$ cat src/rtl/spi_bridge_wide.sv
// spi_bridge_wide: SPI slave bridging an asynchronous SPI bus into the clk domain, WORD_W-bit words.
// Define SPI_BRIDGE_WIDE_WORD_CNT_EN to add the per-frame word_cnt output.
module spi_bridge_wide #(
    parameter int WORD_W    = 8,
    parameter int CPOL      = 0,
    parameter int CPHA      = 0,
    parameter int MSB_FIRST = 1
) (
    input  logic              clk,
    input  logic              rst,
    input  logic              sclk,
    input  logic              cs_n,
    input  logic              mosi,
    output logic              miso,
    output logic              miso_oe,
    output logic              word_sync,
    output logic [WORD_W-1:0] data_in,
    input  logic [WORD_W-1:0] data_out,
    output logic              frame_abort
`ifdef SPI_BRIDGE_WIDE_WORD_CNT_EN
    ,
    output logic [7:0]        word_cnt
`endif
);
    localparam int CNT_W = $clog2(WORD_W);
    localparam logic P_IDLE = 1'(CPOL);
    logic [1:0] r_sclk_s, r_cs_s, r_mosi_s, r_rdy;
    logic r_sclk_d, r_cs_d, r_armed;
    logic [WORD_W-1:0] r_rx_sr, r_tx_sr;
    logic [CNT_W-1:0] r_bit_cnt;
    logic w_sclk, w_cs, w_mosi, w_lead, w_trail, w_sample, w_shift;
    logic w_active, w_cs_fall, w_cs_rise, w_last, w_tx_load;
    logic [WORD_W-1:0] w_rx_next, w_tx_next;
    assign w_sclk    = r_sclk_s[1];
    assign w_cs      = r_cs_s[1];
    assign w_mosi    = r_mosi_s[1];
    assign w_lead    = (r_sclk_d == P_IDLE) && (w_sclk != P_IDLE);
    assign w_trail   = (r_sclk_d != P_IDLE) && (w_sclk == P_IDLE);
    assign w_sample  = (CPHA == 0) ? w_lead : w_trail;
    assign w_shift   = (CPHA == 0) ? w_trail : w_lead;
    // r_armed blocks a frame still in progress across rst from restarting until cs_n has been seen high
    assign w_active  = r_armed & ~w_cs;
    assign w_cs_fall = r_armed & r_cs_d & ~w_cs;
    assign w_cs_rise = r_armed & ~r_cs_d & w_cs;
    assign w_last    = r_bit_cnt == CNT_W'(WORD_W - 1);
    assign w_rx_next = (MSB_FIRST != 0) ? {r_rx_sr[WORD_W-2:0], w_mosi} : {w_mosi, r_rx_sr[WORD_W-1:1]};
    assign w_tx_next = (MSB_FIRST != 0) ? {r_tx_sr[WORD_W-2:0], 1'b0} : {1'b0, r_tx_sr[WORD_W-1:1]};
    // A shift edge seen at bit_cnt 0 is the first one of a new word
    assign w_tx_load = (w_active & w_shift & (r_bit_cnt == '0)) | ((CPHA == 0) & w_cs_fall);
    assign miso      = ~w_cs & ((MSB_FIRST != 0) ? r_tx_sr[WORD_W-1] : r_tx_sr[0]);
    assign miso_oe   = ~w_cs;
    always_ff @(posedge clk) begin
        if (rst) begin
            r_sclk_s    <= {2{P_IDLE}};
            r_cs_s      <= 2'b11;
            r_mosi_s    <= 2'b00;
            r_sclk_d    <= P_IDLE;
            r_cs_d      <= 1'b1;
            r_rdy       <= 2'b00;
            r_armed     <= 1'b0;
            r_rx_sr     <= '0;
            r_tx_sr     <= '0;
            r_bit_cnt   <= '0;
            data_in     <= '0;
            word_sync   <= 1'b0;
            frame_abort <= 1'b0;
        end else begin
            r_sclk_s    <= {r_sclk_s[0], sclk};
            r_cs_s      <= {r_cs_s[0], cs_n};
            r_mosi_s    <= {r_mosi_s[0], mosi};
            r_sclk_d    <= w_sclk;
            r_cs_d      <= w_cs;
            r_rdy       <= {r_rdy[0], 1'b1};
            word_sync   <= 1'b0;
            frame_abort <= 1'b0;
            if (r_rdy[1] & w_cs)
                r_armed <= 1'b1;
            if (w_cs_rise) begin
                r_rx_sr     <= '0;
                r_bit_cnt   <= '0;
                frame_abort <= r_bit_cnt != '0;
            end else if (w_active & w_sample) begin
                r_rx_sr   <= w_rx_next;
                r_bit_cnt <= w_last ? '0 : r_bit_cnt + 1'b1;
                if (w_last) begin
                    data_in   <= w_rx_next;
                    word_sync <= 1'b1;
                end
            end
            if (w_tx_load)
                r_tx_sr <= data_out;
            else if (w_active & w_shift)
                r_tx_sr <= w_tx_next;
        end
    end
`ifdef SPI_BRIDGE_WIDE_WORD_CNT_EN
    always_ff @(posedge clk) begin
        if (rst || w_cs_fall)
            word_cnt <= '0;
        else if (word_sync && word_cnt != 8'hFF)
            word_cnt <= word_cnt + 8'd1;
    end
`endif
endmodule

$ cat config.mk
export PLATFORM = asap7
export DESIGN_NAME = spi_bridge_wide
export DESIGN_NICKNAME = d
export VERILOG_FILES = /design/src/rtl/spi_bridge_wide.sv
export SDC_FILE = /design/constraint.sdc
export NUM_CORES = 1
export LEC_CHECK = 0
export BUFFER_PORTS_ARGS = -buffer_cell BUFx2_ASAP7_75t_R
export CORE_MARGIN = 2.5
export CORE_UTILIZATION = 30
export CORNER = WC
export CTS_CLUSTER_DIAMETER = 5
export DETAILED_ROUTE_END_ITERATION = 6
export GPL_TIMING_DRIVEN = 0
export PLACE_DENSITY = 0.59
export SLEW_MARGIN = 20
export SYNTH_ARGS = -nofsm -noshare
export SYNTH_HDL_FRONTEND = slang
export SYNTH_SLANG_ARGS = --single-unit
$ cat constraint.sdc
# times in ps, capacitances in fF
create_clock -name clk -period 380 [get_ports clk]
set_input_delay 76 -clock clk [delete_from_list [all_inputs] [get_ports clk]]
set_output_delay 76 -clock clk [all_outputs]
set_load 0.5 [all_outputs]
==> results of run 1 <==
through the flow:
step | setup TNS (ps) | util | setup slack, ps | hold slack [ps]
after floorplan | -8.54 | - | -8.54 | 67.4
after global placement | -70.0 | 0.357 | -28.7 | 68.6
after detailed placement | -69.0 | 0.357 | -27.6 | 68.4
after CTS | -1.24 | 0.369 | -1.24 | 19.3
after global routing | -15.7 | 0.369 | -5.07 | 12.8
final | 0 | 0.369 | 0.477 | 23.3
kinds of logic after synthesis:
group	after synthesis	share of synthesized area
XOR/XNOR	2	0.0136
flip-flops	39	0.483
AO/OA/AOI/OAI	42	0.238
AND/OR/NAND/NOR	42	0.165
buffers and inverters	41	0.0998
how the worst min path moves through the flow:
| stage | to | slack [ps] | depth (start not counted) |
|---|---|---|---|
| after detailed placement | r_cs_s[1]$_SDFF_PP1_ | 68 | 1 |
| after global placement | r_cs_s[1]$_SDFF_PP1_ | 69 | 1 |
| final | r_mosi_s[0]$_SDFF_PP0_ | 23 | 2 |
| after global routing | r_mosi_s[0]$_SDFF_PP0_ | 13 | 2 |
| after CTS | r_mosi_s[0]$_SDFF_PP0_ | 19 | 2 |
| after floorplan | r_cs_s[1]$_SDFF_PP1_ | 67 | 1 |
synthesized netlist by cell type, drive strengths merged:
master,count,area (µm²)
OR3,1,0.0875
NAND3,2,0.321
AND5,1,0.117
DFFHQN,39,11.4
AND2,6,0.525
OA21,8,0.816
AOI211,7,1.22
OR4,1,0.102
OAI21,2,0.233
AOI221,6,1.22
NOR2,9,0.787
INV,25,1.09
OA211,15,1.75
OR5,1,0.117
NAND2,17,1.49
OR2,2,0.175
AO21,4,0.350
BUF,16,1.25
XOR2,2,0.321
AND3,2,0.175
layout make-up:
cell class,count,area (µm²),share of cell area
Sequential cell,39,11.4,0.405
Multi-Input combinational cell,86,9.87,0.352
Timing Repair Buffer,29,2.14,0.0763
Tap cell,64,1.87,0.0665
Buffer,15,1.28,0.0457
Inverter,25,1.11,0.0395
Clock buffer,6,0.437,0.0156
routing by layer:
| metal | vias to the layer above | track usage | share of wire |
|---|---|---|---|
| M1 | 613 | - | - |
| M2 | 752 | 0.0547 | 0.43 |
| M3 | 43 | 0.0463 | 0.44 |
| M4 | 25 | 0.0130 | 0.065 |
| M5 | 2 | 0.0155 | 0.058 |
| M6 | 0 | 0 | 0 |
| M7 | - | 0 | 0 |
state kept, by name (all words and copies together), names as in the netlist, 2 cells and up:
| signal | cells |
|---|---|
| r_bit_cnt | 3 |
| r_mosi_s | 2 |
| r_sclk_s | 2 |
| r_rx_sr | 7 |
| r_rdy | 2 |
| data_in | 8 |
| r_tx_sr | 8 |
| r_cs_s | 2 |
worst register-to-register path, stage delays in order (launching register included):
cell and delay (ps):
DFFHQNx1 91, OR2x2 41, OR5x1 85, BUFx6f 40, OR3x1 44, OA211x2 56
BUFx6f 28
what timing repair did:
| item | in CTS | in global routing |
|---|---|---|
| setup buffers | 5 | 0 |
| pin swaps | 1 | 2 |
| gates resized for setup | 3 | 1 |
| endpoints found under the setup margin | 10 | 11 |
| cloned | 0 | 0 |
report_power, final:
group | leakage [nW] | switching [W] | total (W) | internal (W)
logic | 247 | 0.00000441 | 0.00000864 | 0.00000398
registers | 103 | 0.00000105 | 0.0000977 | 0.0000965
clock network | 5.66 | 0.0000279 | 0.0000405 | 0.0000126
==> impl_metrics.ini, run 1 <==
[cells_and_area]
drive_gt1_frac = 0.425
syn2layout_area_growth_pct = 19.3
final_area_um2 = 28.1
fill_cells = 387
mostFrequentLayoutCell = BUFx2
fin_nets = 214
n_antenna_cell = 0
final_cells = 264
final_cell_mix = BUFx2, DFFHQNx1, INVx1, NAND2x1, OA211x2

[route]
dr.pass1.iters = 4
drtIter0Drc = 25
wl_per_cell_um = 1.52
m4WireLength_um = 26
drc_errors = 0
via_count = 1435
wl_m2_um = 172
vias_per_cell = 5.44
wl_um = 400
antenna_left = 0
dr_wl_m3_um = 177

[setup_path]
crit_type = flop to flop
r2r_start = r_bit_cnt[0]$_SDFFE_PP0P_
critPathBufInv = 2
required_ps = 459
ff2ff_setup_slack_ps = 0.5
cp-start-kind = flop
cp_slowest_cell = DFFHQNx1
crit_path_max_incr_delay_ps = 91
crit_path_start = r_bit_cnt[0]$_SDFFE_PP0P_
arrival_ps = 459
path_common_cell = BUFx6f
cp_max_fo = 4
ff2ff_path_depth = 6
worst-path-stages = 6
cp-end-kind = flop
r2r-end = data_in[2]$_SDFFE_PP0P_
cp_top_family = simple AND/OR/NAND/NOR gates
path_cells = OR2x2, OR5x1, BUFx6f, OR3x1, OA211x2, BUFx6f
endpoint = data_in[2]$_SDFFE_PP0P_

[floorplan]
boundaryPins = 25
core_region_area_um2 = 76.0
dieWidth_um = 13.9
die_h_um = 13.9
row_count = 32
dieArea_um2 = 192
initial_core_util = 0.309

[run_status]
status = completed

[global_routing]
grt_pass1_wl_um = 645
grt_pass1_vias = 1361
grt_usage = 0.0262
overflow = 0
grt_max_degree = 17

[clocking]
cts.sinks = 39
clkTransAtPathRegs_ps = 50
cts-root-buf = BUFx2
tritoncts = done
clockBufferDepth = 2
clk_latency_ps = 77
cts_hold_buf = 0
htreeDepth = 2
cts_made_buffers = 5

[sta]
rsz0062_at_grt = true
slew_viol_final = 0
fin_crit_sh = 0.999
final.min_clock_period_ps = 380
fin_worst_skew_ps = 6.62
final-hold-violation-count = 0
fmax_mhz = 2630
relSlewSlack = 0.626
tightestPinTransition_ps = 120
setup_viol = 0

[synth]
synth_warnings = 1
synth_cells = 166
ys_ff_latch = 39
syn_nets = 179
avgSynthCellArea_um2 = 0.142
ys_types = 22
synthesis.area_um2 = 23.5
ys_seq_area_frac = 0.483

[worst_hold_path]
min-delay-start = mosi
hold_class = input pin to flop

[placed_design]
placed_cell_area_um2 = 27.2
gp_congestion = 0.521
numPortBuffers = 24
dp_cells = 254
dp_hpwl_um = 291

[power]
power_w = 0.000147
ir_drop_mv = 1.13
leakage_nw = 356
cellPowerDensity_mw_per_mm2 = 5230

[job]
maxCapViolations = 0
(Power assumes the default switching activity.)
==> inputs of run 2 (changes only) <==
Settings changed: CTS_BUF_LIST from default to BUFx16f_ASAP7_75t_R, PLACE_DENSITY 0.59 to 0.57.
Clock period 380 ps to 490 ps, I/O delays scaled along.
==> run 2 against run 1 <==
Effect of this change:
- non-clock buffer count decreased by 4
- clock-buffer cell count decreased by 1
- cell area increased by 3.0%
- first-iteration DRC count decreased by 8.0%
- clock power increased by 110%
- combinational power decreased by 24%
- worst setup slack improved by 77 ps
- die area unchanged
- critical path depth increased by 1
- register-to-register slack improved by 77 ps
- critical endpoint is now r_rx_sr[3]$_SDFFE_PP0P_
==> impl_metrics.ini, run 2 (synthesis gave the netlist of run 1 again) <==
[sta]
finalSetupTns_ps = 0
relSlewSlack = 0.597
timing.hold.ws_ps = 68.4
rsz0062_at_grt = false
fin_crit_sh = 0.842
fin_worst_skew_ps = 2.50
fmax_mhz = 2420
setup_viol = 0
final.min_clock_period_ps = 412
slew_viol_final = 0
tightestPinTransition_ps = 129
final-hold-violation-count = 0

[clocking]
cts_hold_buf = 0
clkTransAtPathRegs_ps = 14
clk_latency_ps = 54
cts_made_buffers = 5
cts.sinks = 39
postCtsSetupBuffers = 0
tritoncts = done
cts_resized = 0
cts-root-buf = BUFx16f
htreeDepth = 2
clockBufferDepth = 2

[route]
vias_per_cell = 5.35
antenna_left = 0
wl_per_cell_um = 1.52
dr.pass1.iters = 4
drc_errors = 0
drtIter0Drc = 23
via_count = 1402
wl_um = 397

[cells_and_area]
multi_input_area_um2 = 9.81
fill_cells = 382
drive_gt1_frac = 0.404
mostFrequentLayoutCell = DFFHQNx1
final_cell_mix = DFFHQNx1, BUFx2, INVx1, NAND2x1, OA211x2
reg.largest.list = data_in: 8 flops, r_tx_sr: 8 flops, r_rx_sr: 7 flops
regArea_um2 = 11.4
syn2layout_area_growth_pct = 22.9
fin_nets = 210
utilization = 0.380
n_antenna_cell = 0

[global_routing]
grt_pass1_wl_um = 653
overflow = 0
grt_pass1_vias = 1305
grt_usage = 0.0263
grt_max_degree = 12

[setup_path]
crit_path_start = r_cs_s[1]$_SDFF_PP1_
crit_path_max_incr_delay_ps = 96
cp_max_fo = 10
cp-start-kind = flop
cp_slowest_cell = DFFHQNx1
crit_type = flop to flop
cp-end-kind = flop
path_cells = INVx1, OR4x1, BUFx2, BUFx2, NAND2x1, OA211x2, BUFx2
arrival_ps = 449
r2r_start = r_cs_s[1]$_SDFF_PP1_
ff2ff_path_depth = 7
required_ps = 527
path_common_cell = BUFx2

[power]
ir_drop_mv = 2.04
power_w = 0.000169
leakage_nw = 374
cellPowerDensity_mw_per_mm2 = 5840

[floorplan]
die_h_um = 13.9
core_region_area_um2 = 76.0
initial_core_util = 0.309
row_count = 32
boundaryPins = 25
dieWidth_um = 13.9
dieArea_um2 = 192

[worst_hold_path]
holdPathStages = 1
hold_class = flop to flop
min-delay-start = r_cs_s[0]$_SDFF_PP1_

[placed_design]
dp_hpwl_um = 293
numPortBuffers = 24
gp_congestion = 0.517

[run_status]
status = completed

[job]
maxCapViolations = 0
[run 2: where the power goes]
group | switching (W) | internal (W)
clock | 0.0000288 | 0.0000560
sequential | 0.000000864 | 0.0000763
combinational | 0.00000332 | 0.00000302
[run 2: area by class of cell]
class                           count  area share
Clock inverter                      3     0.00555
Clock buffer                        5      0.0555
Tap cell                           64      0.0645
Sequential cell                    39       0.393
Multi-Input combinational cell     86       0.339
Inverter                           25      0.0378
Buffer                             16      0.0434
Timing Repair Buffer               24      0.0605
[run 2: critical path: cells and delay by family, from the launching register on]
family                 cells  cell delay, ps
AOI/OAI and AO/OA          1              41
buffers and inverters      4             172
DFF                        1              96
and+or+nand+nor            2              84
[run 2: stage by stage]
stage | setup WS (ps) | instance area, µm² | cells
floorplan | 93.7 | 23.5 | 166
global placement | 69.1 | 27.1 | 254
detailed placement | 70.0 | 27.1 | 254
CTS | 73.7 | 28.9 | 262
global route | 56.1 | 28.9 | 262
finish | 77.5 | 28.9 | 262
[run 2: final timing paths]
check             slack [ps]                       to
setup / recovery          78  r_rx_sr[3]$_SDFFE_PP0P_
hold / removal            68     r_cs_s[1]$_SDFF_PP1_
setup reg to reg          78  r_rx_sr[3]$_SDFFE_PP0P_
hold reg to reg           68     r_cs_s[1]$_SDFF_PP1_
[run 2: metal layers]
metal,GRT usage,routed length (µm),up-vias
M7,0,0,-
M3,0.0415,158,43
M1,-,-,607
M5,0.0182,30,0
M6,0,0,0
M4,0.0104,25,24
M2,0.0608,182,728
==> inputs of run 3 (changes only) <==
Settings changed: PLACE_DENSITY 0.57 to 0.59.
Clock period 490 ps to 351 ps, I/O delays scaled along.
==> run 3 against run 2 <==
Effect of this change:
- non-clock buffer count grew 8
- hold slack got worse by 22 ps
- total power up 49%
- sequential power up 40%
- sequential share of layout area down 2.2 points
- register-to-register slack got worse by 75 ps
- die area is the same
- first-iteration DRC count rose by 74%
- cell area grew 5.9%
- combinational power rose by 46%
- clock power is 58% higher
- critical endpoint is now r_bit_cnt[2]$_SDFFE_PP0P_
==> impl_metrics.ini, run 3 (synthesis gave the netlist of run 1 again) <==
[run_status]
status = completed

[floorplan]
dieArea_um2 = 192
dieWidth_um = 13.9
die_h_um = 13.9
row_count = 32
boundaryPins = 25
initial_core_util = 0.309
core_region_area_um2 = 76.0

[power]
leakage_nw = 424
switching_share = 0.190
p_comb_frac = 0.038
internal_power_w = 0.000204
ir_drop_mv = 2.28
p_seq_frac = 0.428
netSwitchingPower_w = 0.0000477
p_clk_frac = 0.534
cellPowerDensity_mw_per_mm2 = 8220

[cells_and_area]
reg.largest.list = data_in: 8 flops, r_tx_sr: 8 flops, r_rx_sr: 7 flops
mostFrequentLayoutCell = BUFx2
fill_cells = 365
fin_nets = 218
n_antenna_cell = 0
syn2layout_area_growth_pct = 30.1
drive_gt1_frac = 0.447
final_cell_mix = BUFx2, DFFHQNx1, INVx1, NAND2x1, OA211x2

[worst_hold_path]
hold_class = input pin to flop

[setup_path]
critPathBufInv = 2
cp-end-kind = flop
path_common_cell = BUFx6f
path_cells = OR2x2, OR5x1, BUFx6f, BUFx6f, XOR2x2, AND2x2
cp_slowest_cell = DFFHQNx1
crit_type = flop to flop
cp-start-kind = flop
cp_max_fo = 3
arrival_ps = 387
cp_top_family = simple AND/OR/NAND/NOR gates
crit_path_max_incr_delay_ps = 77
required_ps = 389

[route]
drc_errors = 0
wl_um = 411
antenna_left = 0
dr.pass1.iters = 4
wl_m2_um = 183
wl_per_cell_um = 1.52
drtIter0Drc = 40
via_count = 1436
vias_per_cell = 5.32
dr_wl_m3_um = 172
m4WireLength_um = 28

[clocking]
cts_made_buffers = 5
clk_latency_ps = 55
cts-root-buf = BUFx16f
htreeDepth = 2
clkTransAtPathRegs_ps = 15
clockBufferDepth = 2
tritoncts = done
cts.sinks = 39

[sta]
fin_crit_sh = 0.994
fin_worst_skew_ps = 2.74
setup_viol = 0
relSlewSlack = 0.616
final.min_clock_period_ps = 349
slew_viol_final = 0
finalSetupTns_ps = 0
timing.hold.ws_ps = 46.0
fmax_mhz = 2870
tightestPinTransition_ps = 123
layout_setup_ws_ps = 2.06
final-hold-violation-count = 0
rsz0062_at_grt = true

[placed_design]
numPortBuffers = 24
dp_hpwl_um = 290
dp_worst_setup_slack_ps = -60.0
gp_congestion = 0.515

[global_routing]
grt_usage = 0.0269
grt_pass1_wl_um = 663
grt_max_degree = 13
overflow = 0
grt_pass1_vias = 1341

[job]
maxCapViolations = 0
run 3: cell count changes in the layout (fill, tap and decap cells not counted), moves of 2 or more:
cell	change
BUFx2	+2
BUFx6f	+4
BUFx12f	+2
NAND2x1	-2
NAND2x2	+2
run 3: repair_timing:
action | 4_1_cts | 5_1_grt
hold buffers | 0 | 0
gates cloned | 0 | 0
hold endpoints to repair | 0 | 0
endpoints found under the setup margin | 22 | 16
pin swaps | 4 | 1
gates resized for setup | 6 | 7
setup buffers | 8 | 1
run 3: layer usage:
metal	vias up	share of wire	track usage
M7	-	0	0
M3	48	0.42	0.0441
M4	19	0.068	0.0122
M6	0	0	0
M5	0	0.066	0.0162
M1	623	-	-
M2	746	0.45	0.0607
run 3: metrics by stage:
| step | utilization | total power, W | std cells | area (µm²) |
|---|---|---|---|---|
| after floorplan | - | 0.000116 | 166 | 23.8 |
| after global placement | 0.361 | 0.000119 | 254 | 27.4 |
| after detailed placement | 0.361 | 0.000120 | 254 | 27.4 |
| after CTS | 0.397 | 0.000253 | 269 | 30.2 |
| after global routing | 0.403 | 0.000257 | 270 | 30.6 |
| final | 0.403 | 0.000252 | 270 | 30.6 |
run 3: power groups by stage:
stage               clock network (W)  registers, W   logic [W]
floorplan                           0      0.000110  0.00000628
global placement                    0      0.000110  0.00000919
detailed placement                  0      0.000110  0.00000924
CTS                          0.000136      0.000108  0.00000952
global route                 0.000139      0.000108   0.0000103
finish                       0.000134      0.000108  0.00000962
run 3: cell type report:
class                   instances  area, µm²  area share
clock inverters                 2      0.102     0.00333
inverters                      25       1.11      0.0362
clock buffers                   6       1.92      0.0629
repair buffers                 33       2.76      0.0900
flip-flops and latches         39       11.4       0.371
plain buffers                  15       1.50      0.0490
well taps                      64       1.87      0.0610
multi-input cells              86       9.99       0.326
run 3: path summary, 6_finish.rpt:
path / start / endpoint / slack (ps) / depth (start not counted)
hold reg to reg: r_cs_s[0]$_SDFF_PP1_ / r_cs_s[1]$_SDFF_PP1_ / 69 / 1
setup reg to reg: r_bit_cnt[0]$_SDFFE_PP0P_ / r_bit_cnt[2]$_SDFFE_PP0P_ / 2 / 6
setup / recovery: r_bit_cnt[0]$_SDFFE_PP0P_ / r_bit_cnt[2]$_SDFFE_PP0P_ / 2 / 6
hold / removal: mosi / r_mosi_s[0]$_SDFF_PP0_ / 46 / 2
